$ cat src/rtl/fetch_prefetch_queue.sv
// Instruction-fetch front end: issues in-order memory requests, buffers responses in a
// prefetch FIFO, and flushes on branch redirect by dropping responses still in flight.
module fetch_prefetch_queue #(
  parameter int unsigned DEPTH    = 4,
  parameter int unsigned MAX_OUT  = 2,
  parameter logic [31:0] RESET_PC = 32'h0000_0000
) (
  input  logic                     clk,
  input  logic                     reset,
  input  logic                     redirect,
  input  logic [31:0]              redirect_pc,
  output logic                     mem_req,
  output logic [31:0]              mem_addr,
  input  logic                     mem_ready,
  input  logic                     mem_rvalid,
  input  logic [31:0]              mem_rdata,
  output logic                     out_valid,
  output logic [31:0]              out_instr,
  output logic [31:0]              out_pc_plus_four,
  input  logic                     hold,
  output logic [$clog2(DEPTH):0]   count
);

  localparam int unsigned AW = $clog2(DEPTH);
  localparam int unsigned IW = $clog2(MAX_OUT + 1);
  localparam int unsigned PW = (MAX_OUT > 1) ? $clog2(MAX_OUT) : 1;

  logic [31:0]   fetch_pc;
  logic [IW-1:0] inflight;
  logic [IW-1:0] drop;

  logic [31:0]   instr_q [DEPTH];
  logic [31:0]   ppf_q   [DEPTH];
  logic [AW-1:0] rd_ptr;
  logic [AW-1:0] wr_ptr;

  logic [31:0]   pend_q  [MAX_OUT];
  logic [PW-1:0] pend_rd;
  logic [PW-1:0] pend_wr;

  logic          rsp;
  logic          accept;
  logic          push;
  logic          pop;
  logic [31:0]   reserved;

  function automatic logic [PW-1:0] pend_inc(input logic [PW-1:0] p);
    return (32'(p) == MAX_OUT - 1) ? '0 : p + 1'b1;
  endfunction

  // A response with nothing outstanding is illegal and simply ignored.
  assign rsp      = mem_rvalid && (inflight != '0);
  // Entries already in the FIFO plus responses that will still be kept.
  assign reserved = 32'(count) + 32'(inflight) - 32'(drop);
  assign mem_req  = !reset && !redirect && (32'(inflight) < MAX_OUT) && (reserved < DEPTH);
  assign mem_addr = fetch_pc;
  assign accept   = mem_req && mem_ready;
  assign push     = rsp && (drop == '0) && !redirect;
  assign pop      = out_valid && !hold && !redirect;

  assign out_valid        = (count != '0);
  assign out_instr        = out_valid ? instr_q[rd_ptr] : '0;
  assign out_pc_plus_four = out_valid ? ppf_q[rd_ptr] : '0;

  always_ff @(posedge clk) begin
    if (reset) begin
      fetch_pc <= RESET_PC;
      count    <= '0;
      rd_ptr   <= '0;
      wr_ptr   <= '0;
      inflight <= '0;
      drop     <= '0;
      pend_rd  <= '0;
      pend_wr  <= '0;
    end else begin
      if (rsp)    pend_rd <= pend_inc(pend_rd);
      if (accept) pend_wr <= pend_inc(pend_wr);
      if (redirect) begin
        // Everything still outstanding after this cycle belongs to the old path.
        fetch_pc <= redirect_pc;
        count    <= '0;
        rd_ptr   <= '0;
        wr_ptr   <= '0;
        inflight <= inflight - IW'(rsp);
        drop     <= inflight - IW'(rsp);
      end else begin
        if (accept) fetch_pc <= fetch_pc + 32'd4;
        inflight <= inflight + IW'(accept) - IW'(rsp);
        if (rsp && (drop != '0)) drop <= drop - 1'b1;
        if (push) wr_ptr <= wr_ptr + 1'b1;
        if (pop)  rd_ptr <= rd_ptr + 1'b1;
        if (push && !pop)      count <= count + 1'b1;
        else if (pop && !push) count <= count - 1'b1;
      end
    end
  end

  always_ff @(posedge clk) begin
    if (push) begin
      instr_q[wr_ptr] <= mem_rdata;
      ppf_q[wr_ptr]   <= pend_q[pend_rd] + 32'd4;
    end
    if (accept) pend_q[pend_wr] <= fetch_pc;
  end

endmodule

$ cat config.mk
export PLATFORM = ihp-sg13g2
export DESIGN_NAME = fetch_prefetch_queue
export DESIGN_NICKNAME = d
export VERILOG_FILES = /design/src/rtl/fetch_prefetch_queue.sv
export SDC_FILE = /design/constraint.sdc
export NUM_CORES = 1
export LEC_CHECK = 0
export BUFFER_PORTS_ARGS = -buffer_cell sg13g2_buf_2
export CAP_MARGIN = 20
export CORE_MARGIN = 22
export CORE_UTILIZATION = 55
export DETAILED_ROUTE_END_ITERATION = 12
export GPL_TIMING_DRIVEN = 1
export PLACE_DENSITY = 0.77
export SETUP_SLACK_MARGIN = 0.02
export SLEW_MARGIN = 5
export SYNTH_ARGS = -nofsm -noshare
export SYNTH_HDL_FRONTEND = slang
export SYNTH_SLANG_ARGS = --single-unit
$ cat constraint.sdc
create_clock -name clk -period 2.55 [get_ports clk]
set_clock_uncertainty 0.15 [all_clocks]
set_input_delay 0.51 -clock clk [delete_from_list [all_inputs] [get_ports clk]]
set_output_delay 0.51 -clock clk [all_outputs]
set_load 0.1 [all_outputs]
Yosys cells after proc, flatten, opt, wreduce, memory -nomap -nowiden. Memories as Yosys holds them, arrays and structs flattened. A register that Yosys moved wholly into a read port is not among the register bits. Cells that the tools add are included.

Memory bits (writable): 320. Memories kept: 3. Flip-flop bits (word level): 45. Input port bits: 70. Output and inout bits: 101. Word-level logic and storage cells: 73.

Memory list: instr_q (words 4, bits a word 32, read ports 1, clocked after memory_dff 1, write ports 1, RTL line 32) `logic [31:0] instr_q [DEPTH];`; ppf_q (words 4, bits a word 32, read ports 1, clocked after memory_dff 1, write ports 1, RTL line 33) `logic [31:0] ppf_q [DEPTH];`; pend_q (words 2, bits a word 32, read ports 1, clocked after memory_dff 1, write ports 1, RTL line 37) `logic [31:0] pend_q [MAX_OUT];`.

Magnitude comparators: 2. Add/sub/neg operators: 14. Reductions and logical operators: 25. Mux-type cells: 21.

Operators with widths (number): 32-bit 2-to-1 mux (4); 32-bit by 3-bit adder with 32-bit output (second input constant) (2); 32-bit by 3-bit less-than comparator with 1-bit output (second input constant) (1); 2-bit 2-to-1 mux (7); 1-bit logical AND (12); 2-bit nonzero test (5); 1-bit 2-to-1 mux (8); 3-bit 2-to-1 mux (2); 1-bit zero test (5); 4-bit by 2-bit subtractor with 5-bit output (1); 2-bit by 1-bit adder with 2-bit output (second input constant) (2); 3-bit by 2-bit adder with 4-bit output (1); 2-bit by 1-bit subtractor with 2-bit output (2); 3-bit by 1-bit adder with 3-bit output (second input constant) (1); 3-bit nonzero test (1); 3-bit by 1-bit subtractor with 3-bit output (second input constant) (1); 1-bit adder (second input constant) (2); 2-bit by 1-bit adder with 2-bit output (1); 2-bit zero test (1); 2-bit less-than comparator (second input constant) (1); 2-bit OR reduction (1); 2-bit by 1-bit subtractor with 2-bit output (second input constant) (1).

Longest topological paths before layout. Gate-level depths: netlist (run 1).

Depth after elaboration: 8. Depth in mapped cells: 13. Depth with buffers taken out: 7.

Worst setup path before layout (run 1). Ideal clock, no wire load.

Kind: register to output. Start: reg count[1]. End: out mem_req. Data required time: 1890 ps. Setup slack: -622 ps. Data arrival time: 2512 ps. Stages on the path, launching flop included: 9. Cells stage by stage: dfrbpq_1 -> buf_8 -> xor2_1 -> xnor2_1 -> a21o_2 -> nand2_1 -> xnor2_1 -> nor2_1 -> nor4_1.

Word-level cells in the longest chain between the ends: 4.

Ends and longest elaborated chain: start: declaration (RTL line 21) `output logic [$clog2(DEPTH):0] count`; start signal: assignment (RTL line 92) `if (push && !pop) count <= count + 1'b1;`; start signal: assignment (RTL line 93) `else if (pop && !push) count <= count - 1'b1;`; 3-bit by 2-bit adder with 4-bit output (RTL line 54) `assign reserved = 32'(count) + 32'(inflight) - 32'(drop);`; 4-bit by 2-bit subtractor with 5-bit output (RTL line 54); 32-bit by 3-bit less-than comparator with 1-bit output (RTL line 55) `assign mem_req = !reset && !redirect && (32'(inflight) < MAX_OUT) && (reserved < DEPTH);`; 1-bit logical AND (RTL line 55); end: declaration (RTL line 12) `output logic mem_req,`.

Every way passes these cells.

Worst setup path after layout (run 1).
Start: reg inflight[1]. End: out mem_req.

Word-level cells in the longest chain between the ends: 4.

Ends and longest elaborated chain: start: declaration (RTL line 29) `logic [IW-1:0] inflight;`; start signal: assignment (RTL line 84) `inflight <= inflight - IW'(rsp);`; start signal: assignment (RTL line 88) `inflight <= inflight + IW'(accept) - IW'(rsp);`; 3-bit by 2-bit adder with 4-bit output (RTL line 54); 4-bit by 2-bit subtractor with 5-bit output (RTL line 54); 32-bit by 3-bit less-than comparator with 1-bit output (RTL line 55); 1-bit logical AND (*) (RTL line 55).

Mark *: on every way between the ends. The rest lies on a longest branch, timed or not.

==> metrics.md, run 1 <==
| Metric | Value |
|---|---|
| Hold Crit Class | `reg2reg` |
| Via count | `13200` |
| Area of the multi-input gates | `13700 um2` |
| WL per Instance | `28.4 um` |
| Hold Path Origin | `ppf_q[0][9]` |
| Post-CTS Resized | `0` |
| Register bit total from synthesis | `368` |
| Nets | `~2300` |
| Final design instance area without fill | `40500 um2` |
| GR peak layer | `Metal2` |
| Cell count after synthesis | `1629` |
| Initial Util | `0.556` |
| Die Footprint | `roughly 85000 um2` |
| Metal4 WL post-DR | `1710 um` |
| Max Slew Vio Count | `0` |
| Max H-tree Level | `3` |
| Sink Count | `between 300 and 400` |
| CTS Buf Count | `55` |
| Reg-to-Reg Start | `inflight[1]` |
| Tot Pwr | `14.3 mW` |
| Commonest non-fill, non-tap cells in the layout | `368 x tiehi, 367 x dfrbpq_1, 215 x mux2_1` |
| Setup WS pre-CTS | `0.238 ns` |
| Crit. Startpoint | `inflight[1]` |
| Max-cap violation count | `0` |
| First-pass GRT wire length | `96500 um` |
| Worst path arrival time | `around 1.7 ns` |
| Fill count | `2732` |
| Cells after DPL | `2153` |
| Drt total wl | `~63000 um` |
| Metal3 usage | `0.155` |
| Fmax | `0.419 GHz` |
| Metal2 Use GR | `0.231` |
| Pwr Density | `352 nW/um2` |
| RSZ-0062 raised after global routing | `no` |
| Outcome | `finished clean` |
| TritonCTS clock tree | `built` |
| Drt first pass iters | `5` |
| Ys Warns | `1` |
| IO Pins | `171` |
| Commonest non-fill, non-tap cell in the layout | `tiehi` |
| Crit end category | `primary output` |
| Startpoint Class | `flop` |
| Area grow syn2layout | `20.1%` |
| CP peak stage delay | `0.27 ns` |
| Metal2 wire length | `roughly 33000 um` |
| Detail Route Antenna Nets | `0` |
| Via density | `~6` |
| Setup TNS Final | `0 ns` |
| Fraction of layout cells with a size suffix above 1 | `0.124` |
| Netlist cell types | `39` |
| Metal4 Track Usage GR | `0.00127` |
| Reg area | `18000 um2` |
| Total GRT Usage | `0.0947` |
| Post-layout util | `0.667` |
| Setup repair bufs after CTS | `0` |
| Critical path, cell by cell | `xor2_1 > xnor2_1 > a21o_2 > nand2_1 > xnor2_1 > nor2_1 > nor4_2 > buf_16` |
| Cell Rows | `65` |
| Final Hold Viols | `0` |
| Worst-Skew Late Latency | `0.32 ns` |
| Final min period | `2.39 ns` |
| Vias in the first global route | `13900` |
| Slowest-stage cell, CP | `dfrbpq_1` |
| Clock Pin Slew Worst Setup and Hold Paths | `~0.030 ns` |
| Dpl cell area | `38100 um2` |
| TAP cells | `0` |
| Crit share post-route | `0.936` |
| Maximum VDD drop | `approximately 8.1 mV` |
| Largest net degree at the start of global routing | `9` |
| Worst Setup Path Type | `reg2out` |
| Final worst setup slack | `0.164 ns` |
| Register area share after synthesis | `0.534` |
| DR WL Metal3 | `28300 um` |
| Chip height | `a little under 300 um` |
| Post-Syn Area | `~34000 um2` |
| Pins over their fanout limit | `0` |
| CP Max Fanout | `8` |
| Post-route insts no fill | `2210` |
| Min Hold Slack | `0.132 ns` |
| CTS root buffer | `buf_8` |
| Ant. Diodes | `0` |
| Clock tree buffer depth | `3` |
| Final RePlAce weighted congestion | `0.538` |
| LEAKAGE | `1550 nW` |
| Grt total ovfl | `0` |
| Initial drt markers | `783` |
| Worst path most repeated cell | `xnor2_1` |
| CP required | `1.89 ns` |
| Main flop type after synthesis | `dfrbpq_1` |
| Die width | `a little under 300 um` |
| Port bufs | `170` |
| # DRC | `0` |
| Dpl hpwl | `48900 um` |
| Core Footprint | `60700 um2` |
| Initial antenna violation count | `0` |
| Setup Viol. Count Final | `0` |
| Worst-margin pin slew | `0.388 ns` |
| Slew HR | `0.845` |
| Avg Inst Size Synth | `20.7 um2` |
| CTS Hold Bufs | `0` |
## flip-flops by register name, summed over array words and instances (netlist names), named ones only
register and flops:
count 3, drop 2, inflight 2, instr_q 128, mem_addr 32, pend_q 64, pend_rd 1, pend_wr 1
ppf_q 128, rd_ptr 2, wr_ptr 2
## cells by family (layout without fill, tap and decap cells)
family                    after synthesis  after routing  synth area share
and+or+nand+nor                       467            467             0.122
DFF                                   368            368             0.534
muxes                                 280            280             0.188
AOI/OAI and AO/OA                     245            245            0.0694
buffers and inverters                 209            423            0.0604
xor gates and xnor gates               59             59            0.0254
other                                   1            368          0.000215
## synthesized netlist by cell type (2+ instances only)
cell type,n,area [um2]
xor2_1,19,276
mux2_1,215,3900
buf_4,24,348
inv_1,18,98.0
nand3b_1,2,25.4
a21o_1,9,114
dfrbpq_1,368,18000
nand2_1,168,1220
buf_2,50,454
or2_1,6,54.4
a22oi_1,27,293
nor2b_1,86,780
nor3_1,10,90.7
buf_16,2,90.7
and3_1,14,178
and2_1,17,154
a21oi_1,46,417
nor3_2,3,49.0
o21ai_1,156,1420
xnor2_1,40,581
nor2_1,42,305
nand4_1,24,261
buf_1,100,726
nor4_1,28,305
inv_2,2,14.5
a221oi_1,6,87.1
and4_1,11,160
nand2b_1,14,127
mux4_1,64,2440
buf_8,13,307
or4_1,2,29.0
nand3_1,36,327
## worst paths after layout
| check | cells after the start | endpoint | slack (ns) |
|---|---|---|---|
| setup / recovery | 8 | mem_req | 0.16 |
| hold / removal | 2 | ppf_q[0][9] | 0.13 |
| setup reg to reg | 8 | pend_q[1][1] | 0.34 |
| hold reg to reg | 2 | ppf_q[0][9] | 0.13 |
## cell type report
| cell class | count | share of cell area |
|---|---|---|
| flip-flops and latches | 368 | 0.445 |
| multi-input cells | 1051 | 0.338 |
| repair buffers | 346 | 0.0897 |
| tie cells | 368 | 0.0659 |
| clock buffers | 57 | 0.0590 |
| inverters | 20 | 0.00278 |
## routing by layer
metal / part of all wire / vias to the layer above
Metal3: 0.45 / 324
Metal4: 0.027 / 8
Metal5: 0.00022 / -
Metal2: 0.52 / 6022
Metal1: - / 6868
## report_power, final
part	switching, mW	internal (mW)
Clock	1.64	2.98
Combinational	0.550	0.560
Sequential	0.199	8.34
## critical path, delay by kind of cell, from the launching register on
family / cells / cell delay (ns)
AO/OA/AOI/OAI: 1 / 0.17
XOR/XNOR: 3 / 0.49
buffers and inverters: 1 / 0.15
flip-flops: 1 / 0.27
AND/OR/NAND/NOR: 3 / 0.34
(Power assumes the default switching activity.)
==> run 2: changes to the inputs <==
--- a/config.mk
+++ b/config.mk
@@ -11,6 +11,7 @@
 export CORE_UTILIZATION = 55
 export DETAILED_ROUTE_END_ITERATION = 12
 export GPL_TIMING_DRIVEN = 1
+export MAX_ROUTING_LAYER = Metal4
 export PLACE_DENSITY = 0.77
 export SETUP_SLACK_MARGIN = 0.02
 export SLEW_MARGIN = 5
==> metrics.md, run 2 (synthesis gave the netlist of run 1 again) <==
| Metric | Value |
|---|---|
| Nets | `~2300` |
| Dpl hpwl | `48900 um` |
| Commonest non-fill, non-tap cells in the layout | `368 x tiehi, 367 x dfrbpq_1, 215 x mux2_1` |
| Detail Route Antenna Nets | `0` |
| Die width | `around 290 um` |
| Commonest non-fill, non-tap cell in the layout | `tiehi` |
| Post-CTS Resized | `0` |
| # DRC | `0` |
| Initial antenna violation count | `0` |
| RSZ-0062 raised after global routing | `no` |
| Die Footprint | `85100 um2` |
| CTS Hold Bufs | `0` |
| Crit end category | `primary output` |
| Switching portion of total power | `0.167` |
| Startpoint Class | `flop` |
| Via count | `13200` |
| Worst-Skew Late Latency | `0.32 ns` |
| Cells after DPL | `roughly 2200` |
| Initial drt markers | `713` |
| Total GRT Usage | `0.131` |
| Cell Rows | `65` |
| Setup repair bufs after CTS | `0` |
| Area of the multi-input gates | `about 14000 um2` |
| Comb power frac | `0.078` |
| Maximum VDD drop | `just over 8 mV` |
| Chip height | `292 um` |
| Worst path arrival time | `1.73 ns` |
| Sink Count | `368` |
| Slew HR | `0.847` |
| Pwr Density | `352 nW/um2` |
| Fill count | `2732` |
| Fmax | `0.419 GHz` |
| Core Footprint | `60700 um2` |
| CP Max Fanout | `8` |
| Highest routed layer | `Metal4` |
| Port bufs | `170` |
| Drt first pass iters | `4` |
| TAP cells | `0` |
| WL per Instance | `28.4 um` |
| Pins over their fanout limit | `0` |
| TritonCTS clock tree | `built` |
| Final Hold Viols | `0` |
| Hold Crit Class | `reg2reg` |
| Max-cap violation count | `0` |
| Worst-margin pin slew | `between 0.3 and 0.4 ns` |
| Max H-tree Level | `3` |
| Outcome | `finished clean` |
| CP required | `about 1.9 ns` |
| Fraction of layout cells with a size suffix above 1 | `0.124` |
| Clock power frac | `0.323` |
| Max Slew Vio Count | `0` |
| Final RePlAce weighted congestion | `approximately 0.67` |
| Area grow syn2layout | `20.1%` |
| Worst Setup Path Type | `reg2out` |
| Grt total ovfl | `0` |
| Ant. Diodes | `0` |
| DR WL Metal3 | `28400 um` |
| Largest regs | `instr_q (128), ppf_q (128), pend_q (64)` |
| Post-route insts no fill | `2210` |
| First-pass GRT wire length | `96800 um` |
| Setup Viol. Count Final | `0` |
| Setup TNS Final | `0 ns` |
| Via density | `5.98` |
| Clock Pin Slew Worst Setup and Hold Paths | `0.03 ns` |
| Vias in the first global route | `approximately 14000` |
| CTS Buf Count | `55` |
| Int Pwr | `11.9 mW` |
| Reg area | `18000 um2` |
| Sequential power share | `0.599` |
| CTS root buffer | `buf_8` |
| Initial Util | `0.556` |
| Largest net degree at the start of global routing | `9` |
| Crit share post-route | `0.937` |
| Clock tree buffer depth | `3` |
| Drt total wl | `62900 um` |
| Metal4 WL post-DR | `1730 um` |
| LEAKAGE | `1550 nW` |
| Sw Pwr | `2.38 mW` |
| Metal2 wire length | `32700 um` |
| IO Pins | `171` |
| Final min period | `about 2.4 ns` |
run 2: cell counts in the layout (fill, tap and decap cells not counted):
No cell type changed its count.
run 2: power by group through the flow:
stage / Sequential, mW / Combinational, mW / Clock, mW
6_report: 8.55 / 1.11 / 4.61
3_5_place_dp: 8.61 / 1.10 / 0
4_1_cts: 8.55 / 1.10 / 4.64
3_3_place_gp: 8.59 / 1.07 / 0
5_1_grt: 8.58 / 1.20 / 4.82
2_1_floorplan: 8.61 / 0.832 / 0
run 2: critical path: stages, from the launching register on:
cell	delay, ns
dfrbpq_1	0.27
xor2_1	0.20
xnor2_1	0.18
a21o_2	0.17
nand2_1	0.09
xnor2_1	0.11
nor2_1	0.06
nor4_2	0.19
buf_16	0.15
run 2: metal layers:
metal | up-vias | global-route usage
Metal4 | 0 | 0.00167
Metal2 | 6042 | 0.231
Metal1 | 6862 | -
Metal5 | - | -
Metal3 | 302 | 0.155
run 2: path summary, 6_finish.rpt:
path                             startpoint      endpoint  cells past startpoint  slack (ns)
worst max-delay path            inflight[1]       mem_req                      8        0.16
worst min-delay path            ppf_q[0][9]   ppf_q[0][9]                      2        0.13
worst max register to register         flop  ppf_q[2][30]                     11        0.33
worst min register to register  ppf_q[0][9]   ppf_q[0][9]                      2        0.13
run 2: final cells by class:
class	count	area share
Timing Repair Buffer	346	0.0897
Tie cell	368	0.0659
Sequential cell	368	0.445
Inverter	20	0.00278
Clock buffer	57	0.0590
Multi-Input combinational cell	1051	0.338
run 2: through the flow:
| stage | setup WS, ns | hold WS (ns) | power, mW | area, um2 | utilization |
|---|---|---|---|---|---|
| 6_report | 0.162 | 0.133 | 14.3 | 40500 | 0.667 |
| 5_1_grt | 0.0400 | 0.147 | 14.6 | 40500 | 0.667 |
| 4_1_cts | 0.130 | 0.133 | 14.3 | 40500 | 0.667 |
| 3_5_place_dp | 0.238 | 0.126 | 9.71 | 38100 | 0.628 |
| 3_3_place_gp | 0.261 | 0.120 | 9.66 | 38100 | 0.628 |
| 2_1_floorplan | 0.100 | 0.112 | 9.44 | 36400 | - |
